`src/rtl/pll_ctrl_pkg.sv`:
```
// pll_ctrl_pkg
// Shared definitions for the PLL / core reset sequencer: controller state
// codes, retry counter width and a saturating increment helper.
package pll_ctrl_pkg;

    // Controller state codes (also exported on ctrl_state for debug LEDs)
    typedef enum logic [1:0] {
        S_PLLRST = 2'd0,
        S_WAIT   = 2'd1,
        S_STABLE = 2'd2,
        S_RUN    = 2'd3
    } ctrl_state_e;

    localparam int RETRY_W = 4;

    // Saturating increment: sticks at all-ones so a dead PLL cannot wrap the
    // retry counter back to a healthy-looking value.
    function automatic logic [RETRY_W-1:0] retry_sat_inc(input logic [RETRY_W-1:0] val);
        logic [RETRY_W-1:0] res;
        if (val == {RETRY_W{1'b1}}) begin
            res = val;
        end else begin
            res = val + {{(RETRY_W-1){1'b0}}, 1'b1};
        end
        return res;
    endfunction

endpackage

```
`src/rtl/pll_reset_ctrl_sync2ff.sv`:
```
// sync2ff
// Two-flop synchronizer for a single asynchronous level signal.
// Ports:
//   clk - destination clock
//   rst - asynchronous active-high reset, clears both flops to 0
//   d   - asynchronous input
//   q   - synchronized output, two clk edges behind d
module sync2ff (
    input  logic clk,
    input  logic rst,
    input  logic d,
    output logic q
);

    logic meta_r;

    // Two-stage capture; first stage may go metastable, second resolves it
    always_ff @(posedge clk or posedge rst) begin
        if (rst) begin
            meta_r <= 1'b0;
            q      <= 1'b0;
        end else begin
            meta_r <= d;
            q      <= meta_r;
        end
    end

endmodule

```
`src/rtl/pll_reset_ctrl.sv`:
```
// pll_reset_ctrl
// Brings up the PLL and releases the core reset only after a stable lock.
// Holds the PLL in reset, waits for lock (timing out and retrying), requires
// lock to hold for STABLE_CYC cycles, then releases sys_rst_n. Losing lock in
// RUN re-asserts the core reset and restarts the PLL. Runs on the
// free-running reference clock.
// Ports:
//   clk        - reference clock (pre-PLL)
//   reset      - asynchronous active-high board reset
//   extlock    - PLL lock, asynchronous to clk
//   pll_reset  - active-high PLL reset, high only in S_PLLRST
//   sys_rst_n  - active-low core reset, async assert / sync deassert
//   pll_ready  - high while in S_RUN
//   ctrl_state - current state code
//   retry_cnt  - saturating count of lock timeouts
//   lock_lost  - sticky flag, set when lock drops in S_RUN
module pll_reset_ctrl
    import pll_ctrl_pkg::*;
#(
    parameter int unsigned PLL_RST_CYC  = 16,
    parameter int unsigned LOCK_TIMEOUT = 4096,
    parameter int unsigned STABLE_CYC   = 256,
    parameter int unsigned USE_LOCK     = 1,
    parameter int unsigned CNT_W        = 16
) (
    input  logic               clk,
    input  logic               reset,
    input  logic               extlock,
    output logic               pll_reset,
    output logic               sys_rst_n,
    output logic               pll_ready,
    output logic [1:0]         ctrl_state,
    output logic [RETRY_W-1:0] retry_cnt,
    output logic               lock_lost
);

    localparam logic [CNT_W-1:0] PLL_RST_LAST = CNT_W'(PLL_RST_CYC - 1);
    localparam logic [CNT_W-1:0] TIMEOUT_LAST = CNT_W'(LOCK_TIMEOUT - 1);
    localparam logic [CNT_W-1:0] STABLE_LAST  = CNT_W'(STABLE_CYC - 1);
    localparam logic [CNT_W-1:0] CNT_ONE      = CNT_W'(1);

    ctrl_state_e      state_r;
    logic [CNT_W-1:0] cnt_r;
    logic             lock_s;

    generate
        if (USE_LOCK != 0) begin : g_lock_sync
            sync2ff u_lock_sync (
                .clk (clk),
                .rst (reset),
                .d   (extlock),
                .q   (lock_s)
            );
        end else begin : g_lock_const
            // Simulation PLL model never reports lock; treat it as locked
            logic lock_unused_s;
            assign lock_unused_s = extlock;
            assign lock_s        = 1'b1;
        end
    endgenerate

    assign ctrl_state = state_r;

    // Sequencer FSM; outputs are registered alongside the state so they change on the same edge
    always_ff @(posedge clk or posedge reset) begin
        if (reset) begin
            state_r   <= S_PLLRST;
            cnt_r     <= '0;
            pll_reset <= 1'b1;
            sys_rst_n <= 1'b0;
            pll_ready <= 1'b0;
            retry_cnt <= '0;
            lock_lost <= 1'b0;
        end else begin
            case (state_r)
                S_PLLRST: begin
                    if (cnt_r == PLL_RST_LAST) begin
                        state_r   <= S_WAIT;
                        cnt_r     <= '0;
                        pll_reset <= 1'b0;
                    end else begin
                        cnt_r <= cnt_r + CNT_ONE;
                    end
                end
                S_WAIT: begin
                    // Lock takes priority over a coincident timeout
                    if (lock_s) begin
                        state_r <= S_STABLE;
                        cnt_r   <= '0;
                    end else if (cnt_r == TIMEOUT_LAST) begin
                        state_r   <= S_PLLRST;
                        cnt_r     <= '0;
                        pll_reset <= 1'b1;
                        retry_cnt <= retry_sat_inc(retry_cnt);
                    end else begin
                        cnt_r <= cnt_r + CNT_ONE;
                    end
                end
                S_STABLE: begin
                    // A dropout restarts the timeout window without counting a retry
                    if (!lock_s) begin
                        state_r <= S_WAIT;
                        cnt_r   <= '0;
                    end else if (cnt_r == STABLE_LAST) begin
                        state_r   <= S_RUN;
                        sys_rst_n <= 1'b1;
                        pll_ready <= 1'b1;
                    end else begin
                        cnt_r <= cnt_r + CNT_ONE;
                    end
                end
                S_RUN: begin
                    if (!lock_s) begin
                        state_r   <= S_PLLRST;
                        cnt_r     <= '0;
                        pll_reset <= 1'b1;
                        sys_rst_n <= 1'b0;
                        pll_ready <= 1'b0;
                        lock_lost <= 1'b1;
                    end else begin
                        state_r <= S_RUN;
                    end
                end
                default: begin
                    state_r   <= S_PLLRST;
                    cnt_r     <= '0;
                    pll_reset <= 1'b1;
                    sys_rst_n <= 1'b0;
                    pll_ready <= 1'b0;
                end
            endcase
        end
    end

endmodule

```
`config.mk`:
```
export PLATFORM = ihp-sg13g2
export DESIGN_NAME = pll_reset_ctrl
export DESIGN_NICKNAME = d
export VERILOG_FILES = /design/src/rtl/pll_ctrl_pkg.sv /design/src/rtl/pll_reset_ctrl_sync2ff.sv /design/src/rtl/pll_reset_ctrl.sv
export SDC_FILE = /design/constraint.sdc
export NUM_CORES = 1
export LEC_CHECK = 0
export ABC_AREA = 1
export BUFFER_PORTS_ARGS = -buffer_cell sg13g2_buf_1
export CAP_MARGIN = 0
export CORE_MARGIN = 20
export CORE_UTILIZATION = 55
export CTS_BUF_LIST = sg13g2_buf_8
export DETAILED_ROUTE_END_ITERATION = 6
export PLACE_DENSITY = 0.78
export SLEW_MARGIN = 0
export SYNTH_ARGS = -nofsm -noshare
export SYNTH_HDL_FRONTEND = slang
export SYNTH_SLANG_ARGS = --single-unit
```
`constraint.sdc`:
```
create_clock -name clk -period 1.65 [get_ports clk]
set_input_delay 0.165 -clock clk [delete_from_list [all_inputs] [get_ports clk]]
set_output_delay 0.165 -clock clk [all_outputs]
set_load 0.01 [all_outputs]
```
==> results.yml, run 1 <==
clock_tree:
  cts_buffers: 5
  clockBufferDepth: 2
  clock_latency_ns: 0.14
  clkTransAtPathRegs_ns: 0.03
  ctsHtreeMaxLevel: 2
  clock_sinks: 27
  cts_resized: 0
  cts_tree: "built"
  cts_hold_buf: 0
  cts_setup_buffers: 0
  root_buffer: "buf_8"
timing:
  worst_slew_pin_slew_ns: 0.2294
  finalHoldViolCount: 0
  max_freq_ghz: 0.7019
  fin_crit_sh_pct: 86.35
  fin_skew_ns: 0.001421
  drv_fanout: 0
  period_needed_ns: 1.425
  drv_slew: 0
  setup_viol: 0
  rsz0062_at_grt: "no"
  finalSetupTns_ns: 0
  max_slew_margin_pct: 90.85
synth:
  synth_area_sq_mm: 0.002449
  ys.warnings.count: 1
  synth_fp_nets: 163
  synth_top_area_share_pct: 54.00
  ys_seq_area_share_pct: 54.00
  avgSynthCellArea_sq_um: 15.31
  ys_seq_elements: 27
  yosysMostFrequentCell: "dfrbpq_1"
  netlist_instances: 160
  ys.flop_type: "dfrbpq_1"
  synth_common_cells: "dfrbpq_1 (27), nor2_1 (26), inv_1 (24)"
  yosysUniqueCellTypes: 23
  synth_area_leaders: "dfrbpq_1 (54%), nor2_1 (7.7%), inv_1 (5.3%)"
  yosysTopAreaCell: "dfrbpq_1"
power_and_ir_drop:
  power.density_mw_per_mm2: 615.2
  leakagePower_uw: 0.09431
  vdd_drop_max_v: 0.004825
setup_path:
  reg2reg_setup_slack_ns: 0.23
  endpoint: "cnt_r[11]"
  startpoint_type: "flop"
  cpPeakStageDelay_ns: 0.21
  worstReg2RegStart: "cnt_r[1]"
  ff2ff_path_depth: 10
  arrival_ns: 1.44
  reg2reg_to: "cnt_r[11]"
  crit_chain: "nand2_2 -> nor2_2 -> nand3_1 -> nor2_1 -> nor2b_1 -> nor2b_2 -> buf_1 -> nor2_1 -> nand2_1 -> nor2b_1"
  slowest_stage: "dfrbpq_1"
  required_ns: 1.67
  cp-end-kind: "flop"
  path_class: "reg -> reg"
  cp_max_fo: 6
  cp-startpoint: "cnt_r[1]"
placed_design:
  gp_congestion: 0.4824
  dp_hpwl_microns: 2995
  portBuffers: 12
  place_area_sq_mm: 0.002556
  place_inst: 177
grt:
  first_global_vias: 1149
  grt_pass1_wl_microns: 6516
  track_usage_pct: 5.276
  antenna_found_initial: 0
  grt-ovfl-total: 0
  grt_max_degree: 9
min_path:
  hold_start: "extlock"
  min_path_type: "in -> reg"
  hold_depth: 1
layout:
  nNetsFinal: 187
  area_delta_synth_final_pct: 9.407
  fin_cells: 183
  drive_above_1_share_pct: 8.743
  fin_area_sq_mm: 0.002680
  diodes: 0
floorplanning:
  core_sq_mm: 0.004006
  dieArea_sq_mm: 0.01139
  rows: 16
  start_util_pct: 61.14
  io-pin-count: 13
  dieHeight_microns: 106.7
  fp.dieW_microns: 106.7
  nWellTaps: 0
routing:
  dr.pass1.iters: 4
  dr_total_vias: 1081
  wirelength_microns: 3757
  viasPerCell: 5.907
  drc: 0
  wl_per_cell_microns: 20.53
  ant_nets: 0
  drtIter0Drc: 95
run:
  max_cap_viol_count: 0
outcome:
  outcome: "finished clean"
-- flip-flops by register name, indices dropped and copies added (netlist names) --
name	cells
lock_lost	1
pll_ready	1
g_lock_sync.u_lock_sync.meta_r	1
retry_cnt	4
cnt_r	16
pll_reset	1
ctrl_state	2
g_lock_sync.u_lock_sync.q	1
-- logic make-up after synthesis --
logic type	share of synthesized area [%]
flip-flops	54.00
AND/OR/NAND/NOR	30.15
buffers and inverters	6.593
XOR/XNOR	2.370
AO/OA/AOI/OAI	6.887
-- placed cells by master, fill, tap and decap left out, drive strengths merged --
cell     n
a22oi    1
and2     2
o21ai   12
nand2   18
buf     24
dfrbpq  27
nor2    31
nand3    7
xnor2    3
xor2     1
nor2b    8
or2      1
a21o     1
nand2b   1
a21oi    4
nor3    14
inv     25
nand4    3
-- report_power, final --
part	total, uW	internal, uW	switching [uW]
Combinational	240	91.8	148
Sequential	1040	996	40.6
Clock	372	225	146
Total	1650	1310	335
-- how the worst min path moves through the flow --
| stage | end | slack [ns] |
|---|---|---|
| global route | g_lock_sync.u_lock_sync.meta_r | 0.09 |
| finish | g_lock_sync.u_lock_sync.meta_r | 0.10 |
| floorplan | g_lock_sync.u_lock_sync.q | 0.18 |
| detailed placement | g_lock_sync.u_lock_sync.q | 0.18 |
| global placement | g_lock_sync.u_lock_sync.q | 0.18 |
| CTS | g_lock_sync.u_lock_sync.meta_r | 0.1 |
-- stage by stage --
stage                     hold WS, ns  total power (uW)  utilization [%]  setup WS, ns
after floorplan                0.1836              1210                -        0.4215
after global placement         0.1847              1276            63.81        0.3265
after detailed placement       0.1848              1286            63.81        0.2562
after CTS                     0.09516              1660            66.89        0.2390
after global routing          0.09072              1727            66.89       0.05645
final                          0.1015              1649            66.89        0.2252
-- cell type report --
class / count / area, sq um
multi-input combinational: 107 / 965.3
sequential: 27 / 1323
clock inverter: 1 / 5.443
inverter: 24 / 130.6
timing repair buffer: 19 / 137.9
fill: 202 / 1326
clock buffer: 5 / 117.9
-- per-layer routing --
layer   global-route usage (%)  up-vias  wire (microns)
Metal1                       -      576               -
Metal2                   13.93      478            2040
Metal3                   7.932       27            1575
Metal4                       0        0             141
Metal5                       0        -               0
-- worst max-delay path, delay by kind of cell, from the launching register on --
family / cells / cell delay, ns
AND/OR/NAND/NOR: 9 / 0.92
flip-flops: 1 / 0.21
buffers and inverters: 1 / 0.17
No activity file was read; power rests on OpenSTA's default activity.
==> run 2: changes to the inputs <==
Settings changed: CTS_BUF_LIST sg13g2_buf_8 to sg13g2_buf_2, CTS_CLUSTER_DIAMETER set to 150, SLEW_MARGIN 0 to 25.
==> results.yml, run 2 (same netlist as run 1, synthesis figures left out) <==
routing:
  drc: 0
  drtIter0Drc: 116
  ant_nets: 0
  wirelength_microns: 3654
  dr.pass1.iters: 4
  wl_metal3_microns: 1616
  dr_wl_metal4_microns: 103
  viasPerCell: 5.826
  wl_per_cell_microns: 19.86
  dr_total_vias: 1072
  wl_metal2_microns: 1934
min_path:
  hold_depth: 0
  min_path_type: "reg -> reg"
  hold_start: "g_lock_sync.u_lock_sync.meta_r"
  min_to: "g_lock_sync.u_lock_sync.q"
setup_path:
  path_class: "reg -> reg"
  cp_max_fo: 6
  path_delay_family: "simple AND/OR/NAND/NOR gates"
  critical_path_buf_inv_count: 1
  cp-end-kind: "flop"
  worstReg2RegStart: "cnt_r[0]"
  required_ns: 1.74
  cpPeakStageDelay_ns: 0.23
  reg2reg_setup_slack_ns: 0.20
  reg2reg_to: "cnt_r[11]"
  startpoint_type: "flop"
  slowest_stage: "dfrbpq_1"
  crit_chain: "nand2_1 -> nor2_2 -> nand3_1 -> nor2_1 -> nor2b_1 -> nor2b_2 -> buf_1 -> nor2_1 -> nand2_1 -> nor2b_1"
  ff2ff_path_depth: 10
  arrival_ns: 1.54
layout:
  fin_cells: 184
  multi_input_area_sq_um: 965.3
  fill_cells: 202
  drive_above_1_share_pct: 8.696
  final_cell_mix: "dfrbpq_1 (27), nor2_1 (26), inv_1 (25), buf_1 (19), nand2_1 (16)"
  fin_area_sq_mm: 0.002624
  nNetsFinal: 188
  diodes: 0
  regArea_sq_mm: 0.001323
  layout_commonest_cell: "dfrbpq_1"
  regMostFlops: "cnt_r"
  largest_reg_flops: 16
  area_delta_synth_final_pct: 7.111
clock_tree:
  clockBufferDepth: 2
  clock_latency_ns: 0.21
  cts_buffers: 5
  root_buffer: "buf_2"
  cts_tree: "built"
  ctsHtreeMaxLevel: 2
  clkTransAtPathRegs_ns: 0.07
  clock_sinks: 27
timing:
  fin_crit_sh_pct: 87.88
  fin_ws_ns: 0.2000
  rsz0062_at_grt: "no"
  drv_slew: 0
  max_freq_ghz: 0.6897
  finalSetupTns_ns: 0
  worst_slew_pin_slew_ns: 0.2152
  setup_viol: 0
  max_slew_margin_pct: 91.42
  finalHoldViolCount: 0
  fin_skew_ns: 0.003595
  drv_fanout: 0
  period_needed_ns: 1.450
grt:
  grt-ovfl-total: 0
  antenna_found_initial: 0
  first_global_vias: 1131
  grt_max_degree: 9
  track_usage_pct: 5.183
  grt_pass1_wl_microns: 6300
placed_design:
  place_inst: 177
  dp_hpwl_microns: 2995
  pre_cts_ws_ns: 0.2562
  portBuffers: 12
  place_area_sq_mm: 0.002556
  gp_congestion: 0.4824
power_and_ir_drop:
  vdd_drop_max_v: 0.004769
  fin_total_pwr_uw: 1454
  leakagePower_uw: 0.09611
  power.density_mw_per_mm2: 554.2
floorplanning:
  nWellTaps: 0
  io-pin-count: 13
  core_sq_mm: 0.004006
  rows: 16
  start_util_pct: 61.14
  dieHeight_microns: 106.7
  dieArea_sq_mm: 0.01139
  fp.dieW_microns: 106.7
outcome:
  outcome: "finished clean"
run:
  max_cap_viol_count: 0
==> run 2: cell count changes in the layout (fill, tap and decap cells not counted), sizes merged <==
cell         change
dlygate4sd3      +1
==> run 2: area by class of cell <==
type                    count  share of cell area (%)
multi-input cells         107                   36.79
inverters                  24                   4.979
clock inverters             1                  0.2075
clock buffers               5                   1.729
flip-flops and latches     27                   50.42
repair buffers             20                   5.878
==> run 2: stage by stage <==
stage | hold WS (ns) | utilization (%)
2_1_floorplan | 0.1836 | -
3_3_place_gp | 0.1847 | 63.81
3_5_place_dp | 0.1848 | 63.81
4_1_cts | 0.01360 | 65.08
5_1_grt | 0.2063 | 65.49
6_report | 0.2068 | 65.49
==> run 2: worst max path at each step <==
stage	endpoint	start	cells after the start
2_1_floorplan	cnt_r[10]	cnt_r[0]	11
3_3_place_gp	cnt_r[15]	cnt_r[0]	9
3_5_place_dp	retry_cnt[2]	cnt_r[0]	9
4_1_cts	cnt_r[11]	cnt_r[0]	10
5_1_grt	cnt_r[15]	cnt_r[0]	11
6_report	cnt_r[11]	cnt_r[0]	10
==> run 2: timing repair <==
| item | CTS | global route |
|---|---|---|
| setup buffers | 0 | 0 |
| gates resized for setup | 0 | 0 |
| endpoints found under the hold margin | 0 | 1 |
| hold buffers | 0 | 1 |
==> run 2: per-layer routing <==
metal   track usage [%]  vias to the layer above  share of wire, %
Metal4                0                        0               2.8
Metal3            8.227                       24                44
Metal1                -                      577                 -
Metal2            13.10                      471                53
Metal5                0                        -                 0
==> run 2: worst reg2reg max path: stages, from the launching register on <==
cell	delay (ns)
dfrbpq_1	0.23
nand2_1	0.07
nor2_2	0.12
nand3_1	0.12
nor2_1	0.15
nor2b_1	0.07
nor2b_2	0.13
buf_1	0.17
nor2_1	0.10
nand2_1	0.06
nor2b_1	0.11
==> run 2: where the power goes <==
group	total, uW	switching, uW	internal (uW)
combinational	239	146	93.1
sequential	1030	40.4	986
clock	189	126	62.7
==> run 3: changes to the inputs <==
Clock period 1.65 ns to 1.34 ns, I/O delays scaled along.
==> results.yml, run 3 (same netlist as run 1, synthesis figures left out) <==
outcome:
  outcome: "finished with violations"
  violations: "negative setup slack"
layout:
  fin_area_sq_mm: 0.002778
  drive_above_1_share_pct: 15.74
  regMostFlops: "cnt_r"
  area_delta_synth_final_pct: 13.41
  layout_commonest_cell: "buf_1"
  final_cell_mix: "buf_1 (29), inv_1 (25), nor2_1 (23), dfrbpq_1 (22), nand2_1 (15)"
  diodes: 0
  largest_reg_flops: 16
  fin_cells: 197
  fill_cells: 189
  nNetsFinal: 201
routing:
  drc: 0
  viasPerCell: 5.736
  dr.pass1.iters: 4
  dr_total_vias: 1130
  ant_nets: 0
  wirelength_microns: 3907
  wl_per_cell_microns: 19.83
  drtIter0Drc: 75
setup_path:
  cp-startpoint: "cnt_r[5]"
  slowest_stage: "dfrbpq_2"
  cp-end-kind: "flop"
  path_delay_family: "simple AND/OR/NAND/NOR gates"
  worstReg2RegStart: "cnt_r[5]"
  arrival_ns: 1.47
  reg2reg_setup_slack_ns: -0.03
  reg2reg_to: "cnt_r[14]"
  cp_max_fo: 4
  required_ns: 1.44
  cpPeakStageDelay_ns: 0.22
  ff2ff_path_depth: 11
  crit_chain: "nand2_2 -> nor2b_1 -> nand3_1 -> buf_2 -> nor3_2 -> inv_1 -> nor3_2 -> nand3_1 -> buf_1 -> nand2_1 -> nor2_2"
  startpoint_type: "flop"
  path_class: "reg -> reg"
  critical_path_buf_inv_count: 3
power_and_ir_drop:
  leakagePower_uw: 0.09102
  vdd_drop_max_v: 0.004726
  sequentialPowerShare_pct: 69.9
  p_clk_share_pct: 12.8
  power.internal_uw: 1426
  combPwrFrac_pct: 17.2
  power.density_mw_per_mm2: 654.5
  swShare_pct: 21.59
  power.switching_uw: 392.5
clock_tree:
  ctsHtreeMaxLevel: 2
  clockBufferDepth: 2
  clock_latency_ns: 0.20
  cts_tree: "built"
  clkTransAtPathRegs_ns: 0.07
  cts_buffers: 5
  root_buffer: "buf_2"
  clock_sinks: 27
min_path:
  min_to: "g_lock_sync.u_lock_sync.q"
  min_path_type: "reg -> reg"
  hold_depth: 0
  hold_start: "g_lock_sync.u_lock_sync.meta_r"
placed_design:
  place_area_sq_mm: 0.002604
  portBuffers: 12
  pre_cts_ws_ns: -0.003267
  dp_hpwl_microns: 2982
  place_inst: 181
  gp_congestion: 0.4837
timing:
  period_needed_ns: 1.372
  drv_fanout: 0
  rsz0062_at_grt: "yes"
  max_slew_margin_pct: 90.86
  finalSetupTns_ns: -0.05939
  drv_slew: 0
  fin_crit_sh_pct: 102.4
  finalHoldViolCount: 0
  worst_slew_pin_slew_ns: 0.2291
  fin_ws_ns: -0.03152
  fin_skew_ns: 0.004020
  setup_viol: 2
  max_freq_ghz: 0.7291
grt:
  grt_pass1_wl_microns: 6328
  track_usage_pct: 5.117
  grt_max_degree: 9
  grt-ovfl-total: 0
  first_global_vias: 1101
  antenna_found_initial: 0
run:
  max_cap_viol_count: 0
floorplanning:
  start_util_pct: 61.14
  rows: 16
  nWellTaps: 0
  dieHeight_microns: 106.7
  io-pin-count: 13
  dieArea_sq_mm: 0.01139
  core_sq_mm: 0.004006
  fp.dieW_microns: 106.7
==> run 3: how the worst max path moves through the flow <==
stage / end / slack (ns) / depth (start not counted)
after global placement: cnt_r[15] / 0.07 / 9
after detailed placement: cnt_r[15] / -0.003 / 11
after CTS: cnt_r[15] / 0.009 / 11
after floorplan: cnt_r[10] / 0.11 / 11
after global routing: cnt_r[14] / -0.12 / 11
final: cnt_r[14] / -0.03 / 11
==> run 3: layer usage <==
| metal | track usage, % | wire [microns] | share of wire, % | vias up |
|---|---|---|---|---|
| Metal1 | - | - | - | 603 |
| Metal4 | 0 | 146 | 3.7 | 0 |
| Metal3 | 7.604 | 1648 | 42 | 22 |
| Metal5 | 0 | 0 | 0 | - |
| Metal2 | 13.63 | 2112 | 54 | 505 |
==> run 3: repair_timing <==
action                                  4_1_cts  5_1_grt
setup buffers                                 1        8
hold buffers                                  0        1
endpoints found under the hold margin         0        1
gates resized for setup                       1       12
endpoints found under the setup margin        1       16
pin swaps                                     1        5
==> run 3: final cells by class <==
cell class	count	area [sq um]	share of cell area, %
clock inverter	1	5.443	0.1960
clock buffer	5	45.36	1.633
inverter	24	130.6	4.703
multi-input combinational	107	996.1	35.86
sequential	27	1332	47.94
timing repair buffer	33	268.5	9.667
==> run 3: power groups by stage <==
| stage | Clock [uW] | Sequential [uW] | Combinational [uW] |
|---|---|---|---|
| floorplan | 0 | 1290 | 203 |
| global placement | 0 | 1280 | 302 |
| detailed placement | 0 | 1290 | 307 |
| CTS | 241 | 1260 | 309 |
| global route | 269 | 1280 | 356 |
| finish | 233 | 1270 | 313 |
==> run 3: metrics by stage <==
stage | hold WS, ns | power, uW | utilization, %
after CTS | 0.004811 | 1813 | 66.49
after global routing | 0.2093 | 1902 | 69.34
after floorplan | 0.1662 | 1490 | -
after detailed placement | 0.1930 | 1594 | 64.99
after global placement | 0.1921 | 1585 | 64.99
final | 0.2129 | 1818 | 69.34
